==> src/rtl/mem_arbiter19.sv <==
// mem_arbiter19: shares one single-port data memory between instruction fetch
// (IF), load/store (LS) and the FFT DMA port, with locked FFT bursts.
// Ports:
//   clk, reset                      clock, synchronous active-high reset
//   if_req/if_addr -> if_gnt        IF read requests
//   ls_req/ls_we/ls_addr/ls_wdata   LS requests -> ls_gnt
//   fft_req/fft_we/fft_lock/...     FFT requests (optionally locked) -> fft_gnt
//   xx_rvalid, rdata                read data return, routed to the issuer
//   mem_en/mem_we/mem_addr/mem_wdata/mem_rdata  memory command and data
//   owner                           0 none, 1 IF, 2 LS, 3 FFT
// Build option: MEM_ARB_RR_EN selects round-robin arbitration (LS -> IF -> FFT)
// instead of fixed priority LS > IF > FFT.
module mem_arbiter19 #(
  parameter int unsigned AW        = 14,
  parameter int unsigned DW        = 19,
  parameter int unsigned MEM_LAT   = 1,
  parameter int unsigned MAX_BURST = 8
) (
  input  logic          clk,
  input  logic          reset,
  input  logic          if_req,
  input  logic [AW-1:0] if_addr,
  output logic          if_gnt,
  output logic          if_rvalid,
  input  logic          ls_req,
  input  logic          ls_we,
  input  logic [AW-1:0] ls_addr,
  input  logic [DW-1:0] ls_wdata,
  output logic          ls_gnt,
  output logic          ls_rvalid,
  input  logic          fft_req,
  input  logic          fft_we,
  input  logic          fft_lock,
  input  logic [AW-1:0] fft_addr,
  input  logic [DW-1:0] fft_wdata,
  output logic          fft_gnt,
  output logic          fft_rvalid,
  output logic [DW-1:0] rdata,
  output logic          mem_en,
  output logic          mem_we,
  output logic [AW-1:0] mem_addr,
  output logic [DW-1:0] mem_wdata,
  input  logic [DW-1:0] mem_rdata,
  output logic [1:0]    owner
);

  localparam int unsigned CW = 8;
  localparam int unsigned NW = CW + 1;
  localparam logic [1:0] OWN_NONE = 2'd0;
  localparam logic [1:0] OWN_IF   = 2'd1;
  localparam logic [1:0] OWN_LS   = 2'd2;
  localparam logic [1:0] OWN_FFT  = 2'd3;

  typedef enum logic {ST_ARB = 1'b0, ST_LOCKED = 1'b1} state_t;

  state_t        state_q, state_d;
  logic [CW-1:0] cnt_q, cnt_d;
  logic [NW-1:0] cnt_inc;
  logic          mask_q, mask_d;
  logic          fft_elig, arb_if, arb_ls, arb_fft;
  // One-hot read tags {fft, ls, if}; the last stage drives the rvalid outputs
  logic [2:0]    pipe_q [MEM_LAT];
  logic [2:0]    pipe_d [MEM_LAT];
  logic [2:0]    push;

`ifdef MEM_ARB_RR_EN
  localparam logic [1:0] RR_LS  = 2'd0;
  localparam logic [1:0] RR_IF  = 2'd1;
  localparam logic [1:0] RR_FFT = 2'd2;
  logic [1:0] rr_q, rr_d;
`endif

  // Normal arbitration; FFT is masked for one cycle after a forced release
  // only while a CPU-side requester is waiting.
  always_comb begin
    arb_if   = 1'b0;
    arb_ls   = 1'b0;
    arb_fft  = 1'b0;
    fft_elig = fft_req && !(mask_q && (if_req || ls_req));
`ifdef MEM_ARB_RR_EN
    // rr_q names the requester with highest priority this cycle
    case (rr_q)
      RR_IF: begin
        if (if_req)        arb_if  = 1'b1;
        else if (fft_elig) arb_fft = 1'b1;
        else if (ls_req)   arb_ls  = 1'b1;
      end
      RR_FFT: begin
        if (fft_elig)      arb_fft = 1'b1;
        else if (ls_req)   arb_ls  = 1'b1;
        else if (if_req)   arb_if  = 1'b1;
      end
      default: begin
        if (ls_req)        arb_ls  = 1'b1;
        else if (if_req)   arb_if  = 1'b1;
        else if (fft_elig) arb_fft = 1'b1;
      end
    endcase
`else
    if (ls_req)        arb_ls  = 1'b1;
    else if (if_req)   arb_if  = 1'b1;
    else if (fft_elig) arb_fft = 1'b1;
`endif
  end

  // Lock FSM: next state, burst count and grants
  always_comb begin
    state_d = state_q;
    cnt_d   = cnt_q;
    mask_d  = 1'b0;
    if_gnt  = 1'b0;
    ls_gnt  = 1'b0;
    fft_gnt = 1'b0;
    cnt_inc = NW'(cnt_q) + NW'(1);
    case (state_q)
      ST_ARB: begin
        if_gnt  = arb_if;
        ls_gnt  = arb_ls;
        fft_gnt = arb_fft;
        if (arb_fft && fft_lock) begin
          if (MAX_BURST <= 1) begin
            mask_d = 1'b1;
          end else begin
            state_d = ST_LOCKED;
            cnt_d   = CW'(1);
          end
        end
      end
      ST_LOCKED: begin
        if (!fft_lock) begin
          // Unlock: this cycle is arbitrated normally, no relock possible
          state_d = ST_ARB;
          cnt_d   = '0;
          if_gnt  = arb_if;
          ls_gnt  = arb_ls;
          fft_gnt = arb_fft;
        end else if (fft_req) begin
          fft_gnt = 1'b1;
          if (cnt_inc >= NW'(MAX_BURST)) begin
            // Forced release; relock needs a fresh grant in ARB
            state_d = ST_ARB;
            cnt_d   = '0;
            mask_d  = 1'b1;
          end else begin
            cnt_d = CW'(cnt_inc);
          end
        end
      end
      default: state_d = ST_ARB;
    endcase
  end

  // Memory command mux
  always_comb begin
    mem_en    = if_gnt | ls_gnt | fft_gnt;
    mem_we    = 1'b0;
    mem_addr  = '0;
    mem_wdata = '0;
    owner     = OWN_NONE;
    if (ls_gnt) begin
      mem_we    = ls_we;
      mem_addr  = ls_addr;
      mem_wdata = ls_wdata;
      owner     = OWN_LS;
    end else if (if_gnt) begin
      mem_addr  = if_addr;
      owner     = OWN_IF;
    end else if (fft_gnt) begin
      mem_we    = fft_we;
      mem_addr  = fft_addr;
      mem_wdata = fft_wdata;
      owner     = OWN_FFT;
    end
  end

  // Read tag shift pipeline
  always_comb begin
    push      = mem_we ? 3'b000 : {fft_gnt, ls_gnt, if_gnt};
    pipe_d[0] = push;
    for (int i = 1; i < MEM_LAT; i++) begin
      pipe_d[i] = pipe_q[i-1];
    end
  end

  always_ff @(posedge clk) begin
    if (reset) begin
      state_q <= ST_ARB;
      cnt_q   <= '0;
      mask_q  <= 1'b0;
      for (int i = 0; i < MEM_LAT; i++) begin
        pipe_q[i] <= '0;
      end
    end else begin
      state_q <= state_d;
      cnt_q   <= cnt_d;
      mask_q  <= mask_d;
      pipe_q  <= pipe_d;
    end
  end

`ifdef MEM_ARB_RR_EN
  // Pointer moves past the winner only on normally arbitrated grants
  always_comb begin
    rr_d = rr_q;
    if (state_q == ST_ARB || !fft_lock) begin
      if (ls_gnt)       rr_d = RR_IF;
      else if (if_gnt)  rr_d = RR_FFT;
      else if (fft_gnt) rr_d = RR_LS;
    end
  end

  always_ff @(posedge clk) begin
    if (reset) rr_q <= RR_LS;
    else       rr_q <= rr_d;
  end
`endif

  assign if_rvalid  = pipe_q[MEM_LAT-1][0];
  assign ls_rvalid  = pipe_q[MEM_LAT-1][1];
  assign fft_rvalid = pipe_q[MEM_LAT-1][2];
  assign rdata      = mem_rdata;

endmodule
==> config.mk <==
export PLATFORM = asap7
export DESIGN_NAME = mem_arbiter19
export DESIGN_NICKNAME = d
export VERILOG_FILES = /design/src/rtl/mem_arbiter19.sv
export SDC_FILE = /design/constraint.sdc
export NUM_CORES = 1
export LEC_CHECK = 0
export ABC_CLOCK_PERIOD_IN_PS = 220
export BUFFER_PORTS_ARGS = -buffer_cell BUFx4_ASAP7_75t_R
export CAP_MARGIN = 15
export CORE_ASPECT_RATIO = 2
export CORE_UTILIZATION = 32
export CORNER = BC
export CTS_CLUSTER_DIAMETER = 15
export DETAILED_ROUTE_END_ITERATION = 7
export PLACE_DENSITY = 0.86
export SYNTH_ARGS = -nofsm -noshare
export SYNTH_HDL_FRONTEND = slang
export SYNTH_SLANG_ARGS = --single-unit
==> constraint.sdc <==
# times in ps, capacitances in fF
create_clock -name clk -period 220 [get_ports clk]
set_input_delay 44 -clock clk [delete_from_list [all_inputs] [get_ports clk]]
set_output_delay 44 -clock clk [all_outputs]
set_load 10 [all_outputs]
==> out/summary.txt, run 1 <==
DIE
----------------------------------------------------------------------------------
Die Outline Area                                                         77.70 µm²
Placeable core area                                                      43.13 µm²
Num rows                                                                        34
Height of the die                                                         11.51 µm
Initial cell density of the core                                            33.54%
Number of primary I/O pins                                                     169
Chip Width                                                                6.753 µm

ROUTE
----------------------------------------------------------------------------------
Sum of routed wire segments on M2                                           164 µm
DRC violation count after routing                                                0
Number of vias per cell after detailed routing                               5.718
WL M4                                                                       101 µm
Total number of vias                                                         1,824
Number of DRC violations after detailed-routing iteration 0                     43
Number of detailed-route iterations in the first pass                            2
Detailed-route wire length per cell                                       1.893 µm
Post-detailed-routing wire length                                           604 µm
Antenna-violating nets left                                                      0
Routed M3 length                                                            266 µm

CELLS AND AREA
----------------------------------------------------------------------------------
Number of diodes added for antenna fixing                                        0
Share of post-route cells with drive strength above 1                       82.47%
Final design utilization                                                    72.38%
Final layout net count                                                         359
Number of filler instances in the final layout                                 214
Synthesis-to-finish area growth                                             115.8%

PLACED DESIGN
----------------------------------------------------------------------------------
Number of input and output port buffers inserted                               130
Estimated wirelength of the detail-placed design                          512.4 µm
Final RePlAce weighted congestion                                           0.5692
Setup WS pre-CTS                                                         -14.59 ps

GLOBAL ROUTING
----------------------------------------------------------------------------------
Via count of the first global-routing pass                                   1,878
Total congestion overflow after global routing                                   0
Total global routing track utilization                                      9.267%
Maximum number of pins on one net before global-route repair                    31
Wire length of the first global-routing pass                                910 µm

STA
----------------------------------------------------------------------------------
Worst slew margin                                                           87.30%
Final setup violation count                                                     35
Max-slew violation count                                                         0
Layout Skew                                                               1.170 ps
Min setup slack post-route                                               -9.393 ps
Final hold slack                                                          28.77 ps
Fin crit share                                                              104.3%
Crit path time final                                                      229.4 ps
Unrepaired setup endpoints after global routing                               true
Accumulated negative setup slack                                         -193.1 ps
Least-Margin Pin Slew                                                     40.64 ps
Maximum operating frequency                                               4359 MHz
Final number of hold-violating endpoints                                         0

CRITICAL PATH
----------------------------------------------------------------------------------
Critical path data required time                                            176 ps
Total number of cells along the worst setup path                                 6
Maximum net fanout on the critical path                                          8
Cell-by-cell listing of the critical path                             OA21x2 -> BUFx6f -> NAND2x2 -> INVx4 -> AO222x2 -> BUFx6f
Reg2reg path depth                                                               5
Reg2reg setup slack                                                          77 ps
Critical Path Most Common Cell                                              BUFx6f
Type of the setup path with the least slack                           flop to primary output
Critical Path AT                                                            185 ps
Family of cells with the greatest summed delay on the critical path   compound AO/OA/AOI/OAI gates
Endpoint of the most critical register-to-register path               cnt_q[1]$_SDFFE_PP0P_
Biggest cell delay along the critical path                                   44 ps
Critical register-to-register path startpoint                         state_q$_SDFF_PP0_
Critical path destination                                              mem_addr[8]
Worst Path Buf+Inv                                                               3
Critical Path Sink Type                                               primary output
Cell with the largest stage delay on the worst path                       DFFHQNx1
Worst setup path startpoint                                           state_q$_SDFF_PP0_
Crit path launch type                                                         flop

CLOCK TREE
----------------------------------------------------------------------------------
H-tree level count                                                               1
Clock tree from TritonCTS                                                     done
Deepest clock path buffer count                                                  2
Clk pin slew, worst setup/hold paths                                         11 ps
Number of CTS-inserted buffers                                                   3
Library cell used as clock root buffer                                       BUFx2
Count of hold-fix buffers inserted at cts                                        0
# clock sinks                                                                    7
Clk Latency, worst-skew pair                                                 27 ps

MIN PATH
----------------------------------------------------------------------------------
Hold path cells                                                                  2
Hold WC Path Type                                                     input port to flop

SYNTHESIS
----------------------------------------------------------------------------------
Netlist cell types                                                              28
Top flip-flop cell by instance count after synthesis                      DFFHQNx1
Dominant cell type by area after synthesis                                DFFHQNx1
Sequential-to-total area share from yosys stat                              14.11%
Synth Cell Area                                                          14.46 µm²
Cell types occupying the most area after synthesis                    DFFHQNx1 14%, AO22x1 13%, BUFx2 12%
Number of instances in the synthesized netlist                                 129
Synthesized netlist net count                                                  236
Average footprint of a synthesized cell                                 0.1121 µm²
Count of yosys warnings during synthesis                                         1
Area fraction of the dominant cell type after synthesis                     14.11%
Share of async-settable or async-resettable flops after synthesis               0%
Flip-flop and latch count after synthesis                                        7

JOB
----------------------------------------------------------------------------------
Max_cap viols                                                                    0

PWR
----------------------------------------------------------------------------------
Design internal power                                                    0.2155 mW
Peak supply drop                                                          3.638 mV
Portion of total power attributed to the clock network                       11.2%
Power density of the placed cells                                     11,800 nW/µm²
Sequential fraction of design power                                          13.8%
Leakage component of the power                                            21.27 nW
Total design power                                                       0.3685 mW
Reported net switching power                                             0.1530 mW
Switching part of the total power                                           41.52%
Combinational Power Share                                                    75.0%

RUN STATUS
----------------------------------------------------------------------------------
Run status                                                            complete, but fails checks
Violations in the final reports                                       setup timing

stage by stage:
step                      instances  area, µm²
after global routing            319      31.22
after global placement          312      28.85
final                           319      31.22
after detailed placement        312      28.85
after floorplan                 129      14.46
after CTS                       318      30.97
sequential cells by signal (all words and copies together) (netlist names):
| signal | count |
|---|---|
| pipe_q | 3 |
| cnt_q | 3 |
| state_q | 1 |
cells by family after synthesis:
group                  synth area share [%]
AO/OA/AOI/OAI                         47.68
buffers and inverters                 20.67
AND/OR/NAND/NOR                       17.54
flip-flops                            14.11
final cells by class:
type                       instances  area (µm²)  share of cell area (%)
sequential                         7       2.041                   6.539
timing repair buffer             147       16.61                   53.20
tap                               68       1.983                   6.352
inverter                          13      0.6707                   2.149
clock buffer                       4      0.2916                  0.9341
multi-input combinational         80       9.623                   30.83
cells in the mapped netlist, drive strengths merged (2+ instances only):
master and number:
AND3 3, AO21 9, AO22 20, AO222 6, BUF 29, DFFHQN 7
INV 13, NAND2 3, OA21 5, OA211 8, OAI21 3, OR2 12
OR3 2, OR4 2
worst min path at each step:
stage	from	end	slack, ps
final	reset	state_q$_SDFF_PP0_	29
after global routing	reset	state_q$_SDFF_PP0_	28
after CTS	reset	state_q$_SDFF_PP0_	29
after detailed placement	cnt_q[2]$_SDFFE_PP0P_	cnt_q[2]$_SDFFE_PP0P_	39
after global placement	cnt_q[2]$_SDFFE_PP0P_	cnt_q[2]$_SDFFE_PP0P_	39
after floorplan	cnt_q[2]$_SDFFE_PP0P_	cnt_q[2]$_SDFFE_PP0P_	37
what timing repair did:
action                                  4_1_cts  5_1_grt
gates cloned                                  1        1
resized for setup                            77        9
endpoints found under the setup margin       36       36
setup buffers                                 1        1
pin swaps                                     2        9
hold endpoints to repair                      0        0
cells in the final DEF, fill, tap and decap left out, types with 3 or more instances in the layout:
cell type / count
AND3x1: 3
OR2x2: 11
OA21x2: 5
BUFx2: 5
AO222x2: 6
DFFHQNx1: 7
AO22x2: 19
BUFx4: 94
INVx1: 10
BUFx3: 10
OAI21x1: 3
BUFx6f: 40
OA211x2: 8
AO21x1: 9
layer usage:
layer / up-vias / part of all wire [%] / track usage [%]
M2: 871 / 27 / 16.10
M3: 161 / 44 / 17.59
M1: 703 / - / -
M5: 4 / 12 / 6.017
M7: - / 0 / 0
M6: 0 / 0 / 0.1799
M4: 85 / 17 / 5.936
power groups by stage:
stage | Sequential [mW] | Combinational [mW] | Clock, mW
2_1_floorplan | 0.0520 | 0.172 | 0
3_3_place_gp | 0.0523 | 0.247 | 0
3_5_place_dp | 0.0523 | 0.248 | 0
4_1_cts | 0.0509 | 0.273 | 0.0417
5_1_grt | 0.0509 | 0.282 | 0.0436
6_report | 0.0509 | 0.276 | 0.0413
No activity file was read; power rests on OpenSTA's default activity.
==> inputs of run 2 (changes only) <==
--- a/config.mk
+++ b/config.mk
@@ -13,7 +13,8 @@
 export CORNER = BC
 export CTS_CLUSTER_DIAMETER = 15
 export DETAILED_ROUTE_END_ITERATION = 7
-export PLACE_DENSITY = 0.86
+export PLACE_DENSITY = 0.94
+export REMOVE_ABC_BUFFERS = 1
 export SYNTH_ARGS = -nofsm -noshare
 export SYNTH_HDL_FRONTEND = slang
 export SYNTH_SLANG_ARGS = --single-unit
==> run 2 against run 1 <==
  * The flow still finishes with violations (setup timing)
  * Sequential power hardly changed
  * Critical endpoint is now mem_addr[10]
  * First-iteration DRC count is 37% higher
  * Cell count stayed put
==> out/summary.txt, run 2 (synthesized netlist as in run 1, its figures left out) <==
RUN STATUS
----------------------------------------------------------------------------
Run status                                                      complete, but fails checks
Violations in the final reports                                 setup timing

CLOCK TREE
----------------------------------------------------------------------------
Library cell used as clock root buffer                                 BUFx2
Clock tree from TritonCTS                                               done
Clk Latency, worst-skew pair                                           27 ps
Clk pin slew, worst setup/hold paths                                   12 ps
H-tree level count                                                         1
Deepest clock path buffer count                                            2
Number of CTS-inserted buffers                                             3
# clock sinks                                                              7

ROUTE
----------------------------------------------------------------------------
Number of vias per cell after detailed routing                         5.602
Post-detailed-routing wire length                                     614 µm
DRC violation count after routing                                          0
Number of detailed-route iterations in the first pass                      3
Detailed-route wire length per cell                                 1.925 µm
Antenna-violating nets left                                                0
Number of DRC violations after detailed-routing iteration 0               59
Total number of vias                                                   1,787

DIE
----------------------------------------------------------------------------
Num rows                                                                  34
Number of primary I/O pins                                               169
Chip Width                                                          6.753 µm
Placeable core area                                                43.13 µm²
Height of the die                                                   11.51 µm
Die Outline Area                                                   77.70 µm²
Initial cell density of the core                                      33.54%

STA
----------------------------------------------------------------------------
Accumulated negative setup slack                                   -303.7 ps
Final setup violation count                                               32
Max-slew violation count                                                   0
Final number of hold-violating endpoints                                   0
Min setup slack post-route                                         -12.45 ps
Unrepaired setup endpoints after global routing                         true
Final hold slack                                                    27.26 ps
Least-Margin Pin Slew                                               38.27 ps
Worst slew margin                                                     88.04%
Maximum operating frequency                                         4302 MHz
Layout Skew                                                         1.604 ps
Crit path time final                                                232.5 ps
Fin crit share                                                        105.7%

PLACED DESIGN
----------------------------------------------------------------------------
Estimated wirelength of the detail-placed design                    535.9 µm
Number of input and output port buffers inserted                         130
Final RePlAce weighted congestion                                     0.5374

PWR
----------------------------------------------------------------------------
Peak supply drop                                                    3.866 mV
Leakage component of the power                                      19.78 nW
Power density of the placed cells                               11,730 nW/µm²

CRITICAL PATH
----------------------------------------------------------------------------
Critical Path AT                                                      188 ps
Maximum net fanout on the critical path                                    5
Reg2reg path depth                                                         5
Biggest cell delay along the critical path                             44 ps
Critical path data required time                                      176 ps
Cell with the largest stage delay on the worst path                 DFFHQNx1
Type of the setup path with the least slack                     flop to primary output
Critical Path Sink Type                                         primary output
Cell-by-cell listing of the critical path                       OA21x2 -> BUFx3 -> AO21x1 -> OA211x2 -> BUFx4f
Crit path launch type                                                   flop

CELLS AND AREA
----------------------------------------------------------------------------
Synthesis-to-finish area growth                                       108.7%
Number of diodes added for antenna fixing                                  0
Largest regs                                                    cnt_q (3), pipe_q (3), state_q (1)
Most common library cell in the layout ignoring fill and taps          BUFx4
Share of post-route cells with drive strength above 1                 78.88%
Final layout net count                                                   359
Commonest cells after routing, fill and taps aside              112 x BUFx4, 18 x BUFx6f, 13 x BUFx3, 11 x OR2x2, 11 x AO22x1
Number of filler instances in the final layout                           218

GLOBAL ROUTING
----------------------------------------------------------------------------
Maximum number of pins on one net before global-route repair              18
Total global routing track utilization                                9.339%
Wire length of the first global-routing pass                          905 µm
Total congestion overflow after global routing                             0
Via count of the first global-routing pass                             1,839

JOB
----------------------------------------------------------------------------
Max_cap viols                                                              0

MIN PATH
----------------------------------------------------------------------------
Hold path cells                                                            2
Hold WC Path Type                                               input port to flop

run 2: changes by cell type in the layout (fill, tap and decap cells not counted):
| cell | delta |
|---|---|
| BUFx2 | -1 |
| BUFx4 | +18 |
| NOR2x1 | -1 |
| BUFx4f | +2 |
| AO22x1 | +10 |
| BUFx3 | +3 |
| AO22x2 | -10 |
| BUFx6f | -22 |
| NOR2x2 | +1 |
run 2: final cells by class:
class	instances	area (µm²)	share of cell area, %
clock buffers	4	0.2916	0.9662
inverters	13	0.6707	2.222
multi-input cells	80	9.535	31.59
flip-flops and latches	7	2.041	6.763
well taps	68	1.983	6.570
repair buffers	147	15.66	51.88
run 2: final timing paths:
kind | to | start | slack (ps)
worst max-delay path | mem_addr[10] | state_q$_SDFF_PP0_ | -12
worst min-delay path | state_q$_SDFF_PP0_ | reset | 27
worst max register to register | cnt_q[1]$_SDFFE_PP0P_ | state_q$_SDFF_PP0_ | 79
worst min register to register | cnt_q[2]$_SDFFE_PP0P_ | cnt_q[2]$_SDFFE_PP0P_ | 40
run 2: routing by layer:
metal / track usage, % / wire length, µm
M6: 2.698 / 16
M4: 7.518 / 118
M2: 14.62 / 158
M3: 17.35 / 253
M5: 5.342 / 66
M7: 0 / 0
run 2: where the power goes:
part	internal, mW	switching (mW)	total [mW]
Clock	0.0239	0.0181	0.0421
Sequential	0.0499	0.000972	0.0509
Combinational	0.131	0.130	0.261
run 2: what timing repair did:
item | in CTS | in global routing
setup buffers | 0 | 0
setup endpoints to repair | 36 | 36
pin swaps | 6 | 0
gates resized for setup | 41 | 1
hold endpoints to repair | 0 | 0
hold buffers | 0 | 0
gates cloned | 2 | 0
run 2: per-stage QoR:
step / setup WS (ps) / instance area [µm²] / total power [mW] / instances / util [%]
floorplan: -52.39 / 12.15 / 0.1859 / 100 / -
global placement: -12.80 / 28.82 / 0.2985 / 313 / 66.84
detailed placement: -13.55 / 28.82 / 0.3002 / 313 / 66.84
CTS: -13.20 / 30.15 / 0.3555 / 319 / 69.91
global route: -19.16 / 30.18 / 0.3631 / 319 / 69.98
finish: -12.45 / 30.18 / 0.3540 / 319 / 69.98
run 2: critical path: cells and delay by family (launching register included):
family,cells,cell delay (ps)
compound gates,3,74
flops,1,44
buf+inv,2,39
==> inputs of run 3 (changes only) <==
--- a/config.mk
+++ b/config.mk
@@ -13,8 +13,9 @@
 export CORNER = BC
 export CTS_CLUSTER_DIAMETER = 15
 export DETAILED_ROUTE_END_ITERATION = 7
-export PLACE_DENSITY = 0.94
+export PLACE_DENSITY_LB_ADDON = 0.15
 export REMOVE_ABC_BUFFERS = 1
 export SYNTH_ARGS = -nofsm -noshare
 export SYNTH_HDL_FRONTEND = slang
 export SYNTH_SLANG_ARGS = --single-unit
+export TNS_END_PERCENT = 10
==> run 3 against run 2 <==
  * The flow still finishes with violations (setup timing)
  * Critical path depth is 1 higher
  * Hold slack better by 0.79 ps
  * Sequential share of layout area is 0.23 points lower
  * Sequential cell count stayed put
  * Wire length is 19% higher
  * Design area is 3.6% higher
  * Die area stayed put
  * Cell count is 0.94% higher
  * Maximum frequency is 2.0% lower
  * Core utilization is 2.5 points higher
  * Critical endpoint is now mem_addr[13]
==> out/summary.txt, run 3 (synthesized netlist as in run 1, its figures left out) <==
RUN STATUS
----------------------------------------------------------------------------
Run status                                                      complete, but fails checks
Violations in the final reports                                 setup timing

DIE
----------------------------------------------------------------------------
Chip Width                                                          6.753 µm
Height of the die                                                   11.51 µm
Number of primary I/O pins                                               169
Initial cell density of the core                                      33.54%
Die Outline Area                                                   77.70 µm²
Placeable core area                                                43.13 µm²
Num rows                                                                  34

CELLS AND AREA
----------------------------------------------------------------------------
Layout Cells excl Fill                                                   322
Largest regs                                                    cnt_q (3), pipe_q (3), state_q (1)
Number of filler instances in the final layout                           215
Post-route cell area                                               31.26 µm²
Synthesis-to-finish area growth                                       116.1%
Commonest cells after routing, fill and taps aside              101 x BUFx4, 35 x BUFx6f, 16 x AO22x2, 14 x BUFx3, 11 x OR2x2
Final design utilization                                              72.48%
Share of post-route cells with drive strength above 1                 81.89%
Most common library cell in the layout ignoring fill and taps          BUFx4
Number of diodes added for antenna fixing                                  0
Final layout net count                                                   362

MIN PATH
----------------------------------------------------------------------------
HP Start                                                               reset
Hold path cells                                                            2
Hold WC Path Type                                               input port to flop
Worst Hold Path EP                                              state_q$_SDFF_PP0_

ROUTE
----------------------------------------------------------------------------
Total number of vias                                                   1,784
Number of vias per cell after detailed routing                         5.540
Post-detailed-routing wire length                                     733 µm
DRC violation count after routing                                          0
Detailed-route wire length per cell                                 2.276 µm
Antenna-violating nets left                                                0
Number of detailed-route iterations in the first pass                      3
Number of DRC violations after detailed-routing iteration 0               25

STA
----------------------------------------------------------------------------
Fin crit share                                                        107.9%
Unrepaired setup endpoints after global routing                         true
Max-slew violation count                                                   0
Worst slew margin                                                     88.23%
Final setup violation count                                               36
Min setup slack post-route                                         -17.30 ps
Accumulated negative setup slack                                   -397.4 ps
Crit path time final                                                237.3 ps
Layout Skew                                                         1.193 ps
Maximum operating frequency                                         4214 MHz
Final number of hold-violating endpoints                                   0
Final hold slack                                                    28.04 ps
Least-Margin Pin Slew                                               37.66 ps

GLOBAL ROUTING
----------------------------------------------------------------------------
Total global routing track utilization                                11.22%
Via count of the first global-routing pass                             1,918
Wire length of the first global-routing pass                        1.049 mm
Maximum number of pins on one net before global-route repair              17
Total congestion overflow after global routing                             0

CRITICAL PATH
----------------------------------------------------------------------------
Critical Path Sink Type                                         primary output
Maximum net fanout on the critical path                                    8
Type of the setup path with the least slack                     flop to primary output
Reg2reg path depth                                                         7
Endpoint of the most critical register-to-register path         cnt_q[1]$_SDFFE_PP0P_
Critical register-to-register path startpoint                   state_q$_SDFF_PP0_
Critical path data required time                                      176 ps
Crit path launch type                                                   flop
Critical Path AT                                                      193 ps
Reg2reg setup slack                                                    66 ps

PWR
----------------------------------------------------------------------------
Peak supply drop                                                    4.095 mV
Leakage component of the power                                      21.57 nW
Power density of the placed cells                               11,680 nW/µm²
Total design power                                                 0.3650 mW

JOB
----------------------------------------------------------------------------
Max_cap viols                                                              0

PLACED DESIGN
----------------------------------------------------------------------------
Placed cell areas                                                  28.88 µm²
Setup WS pre-CTS                                                   -16.73 ps
Number of input and output port buffers inserted                         130
Final RePlAce weighted congestion                                     0.5612
Estimated wirelength of the detail-placed design                    657.5 µm
Placed Cells                                                             313

CLOCK TREE
----------------------------------------------------------------------------
Library cell used as clock root buffer                                 BUFx2
Count of hold-fix buffers inserted at cts                                  0
Deepest clock path buffer count                                            2
Clock tree from TritonCTS                                               done
Clk Latency, worst-skew pair                                           27 ps
H-tree level count                                                         1
Clk pin slew, worst setup/hold paths                                   11 ps
Number of CTS-inserted buffers                                             3
# clock sinks                                                              7

==> run 3: cell count changes in the layout (fill, tap and decap cells not counted) <==
cell / before / now
BUFx6f: 18 / 35
BUFx4: 112 / 101
AO22x1: 11 / 4
AO22x2: 9 / 16
BUFx4f: 4 / 0
BUFx3: 13 / 14
==> run 3: layout make-up <==
cell class | instances | area (µm²) | share of cell area [%]
timing repair buffer | 150 | 16.64 | 53.22
multi-input combinational | 80 | 9.637 | 30.83
sequential | 7 | 2.041 | 6.530
tap | 68 | 1.983 | 6.343
inverter | 13 | 0.6707 | 2.146
clock buffer | 4 | 0.2916 | 0.9328
==> run 3: routing by layer <==
metal | part of all wire (%) | GRT usage, % | vias up | wire length, µm
M4 | 19 | 10.57 | 94 | 142
M5 | 19 | 11.98 | 2 | 136
M7 | 0 | 0 | - | 0
M6 | 0 | 0 | 0 | 0
M3 | 41 | 19.98 | 152 | 302
M2 | 21 | 13.70 | 827 | 152
M1 | - | - | 709 | -
==> run 3: where the power goes <==
| part | internal [mW] | total, mW | leakage [nW] | switching, mW |
|---|---|---|---|---|
| Sequential | 0.0499 | 0.0508 | 1.15 | 0.000849 |
| Clock | 0.0239 | 0.0415 | 0.174 | 0.0176 |
| Combinational | 0.139 | 0.273 | 20.3 | 0.134 |
==> run 3: how the worst max path moves through the flow <==
stage / start / end / slack, ps / cells after the start
floorplan: state_q$_SDFF_PP0_ / mem_wdata[0] / -52 / 3
global placement: ls_req / mem_addr[12] / -15 / 7
detailed placement: ls_req / mem_addr[12] / -17 / 7
CTS: state_q$_SDFF_PP0_ / mem_addr[12] / -19 / 6
global route: state_q$_SDFF_PP0_ / mem_addr[13] / -23 / 6
finish: state_q$_SDFF_PP0_ / mem_addr[13] / -17 / 6
==> run 3: timing repair <==
item                       in CTS  in global routing
gates cloned                    1                  0
pin swaps                      27                 10
gates resized for setup        75                  0
setup buffers                   1                  3
setup endpoints to repair      37                 39
==> run 3: worst max-delay path, cell delays in order (launching register included) <==
cell and delay, ps:
DFFHQNx1 38, BUFx6f 16, OA21x2 26, NAND2x2 20
INVx4 11, AO222x2 33, BUFx6f 17
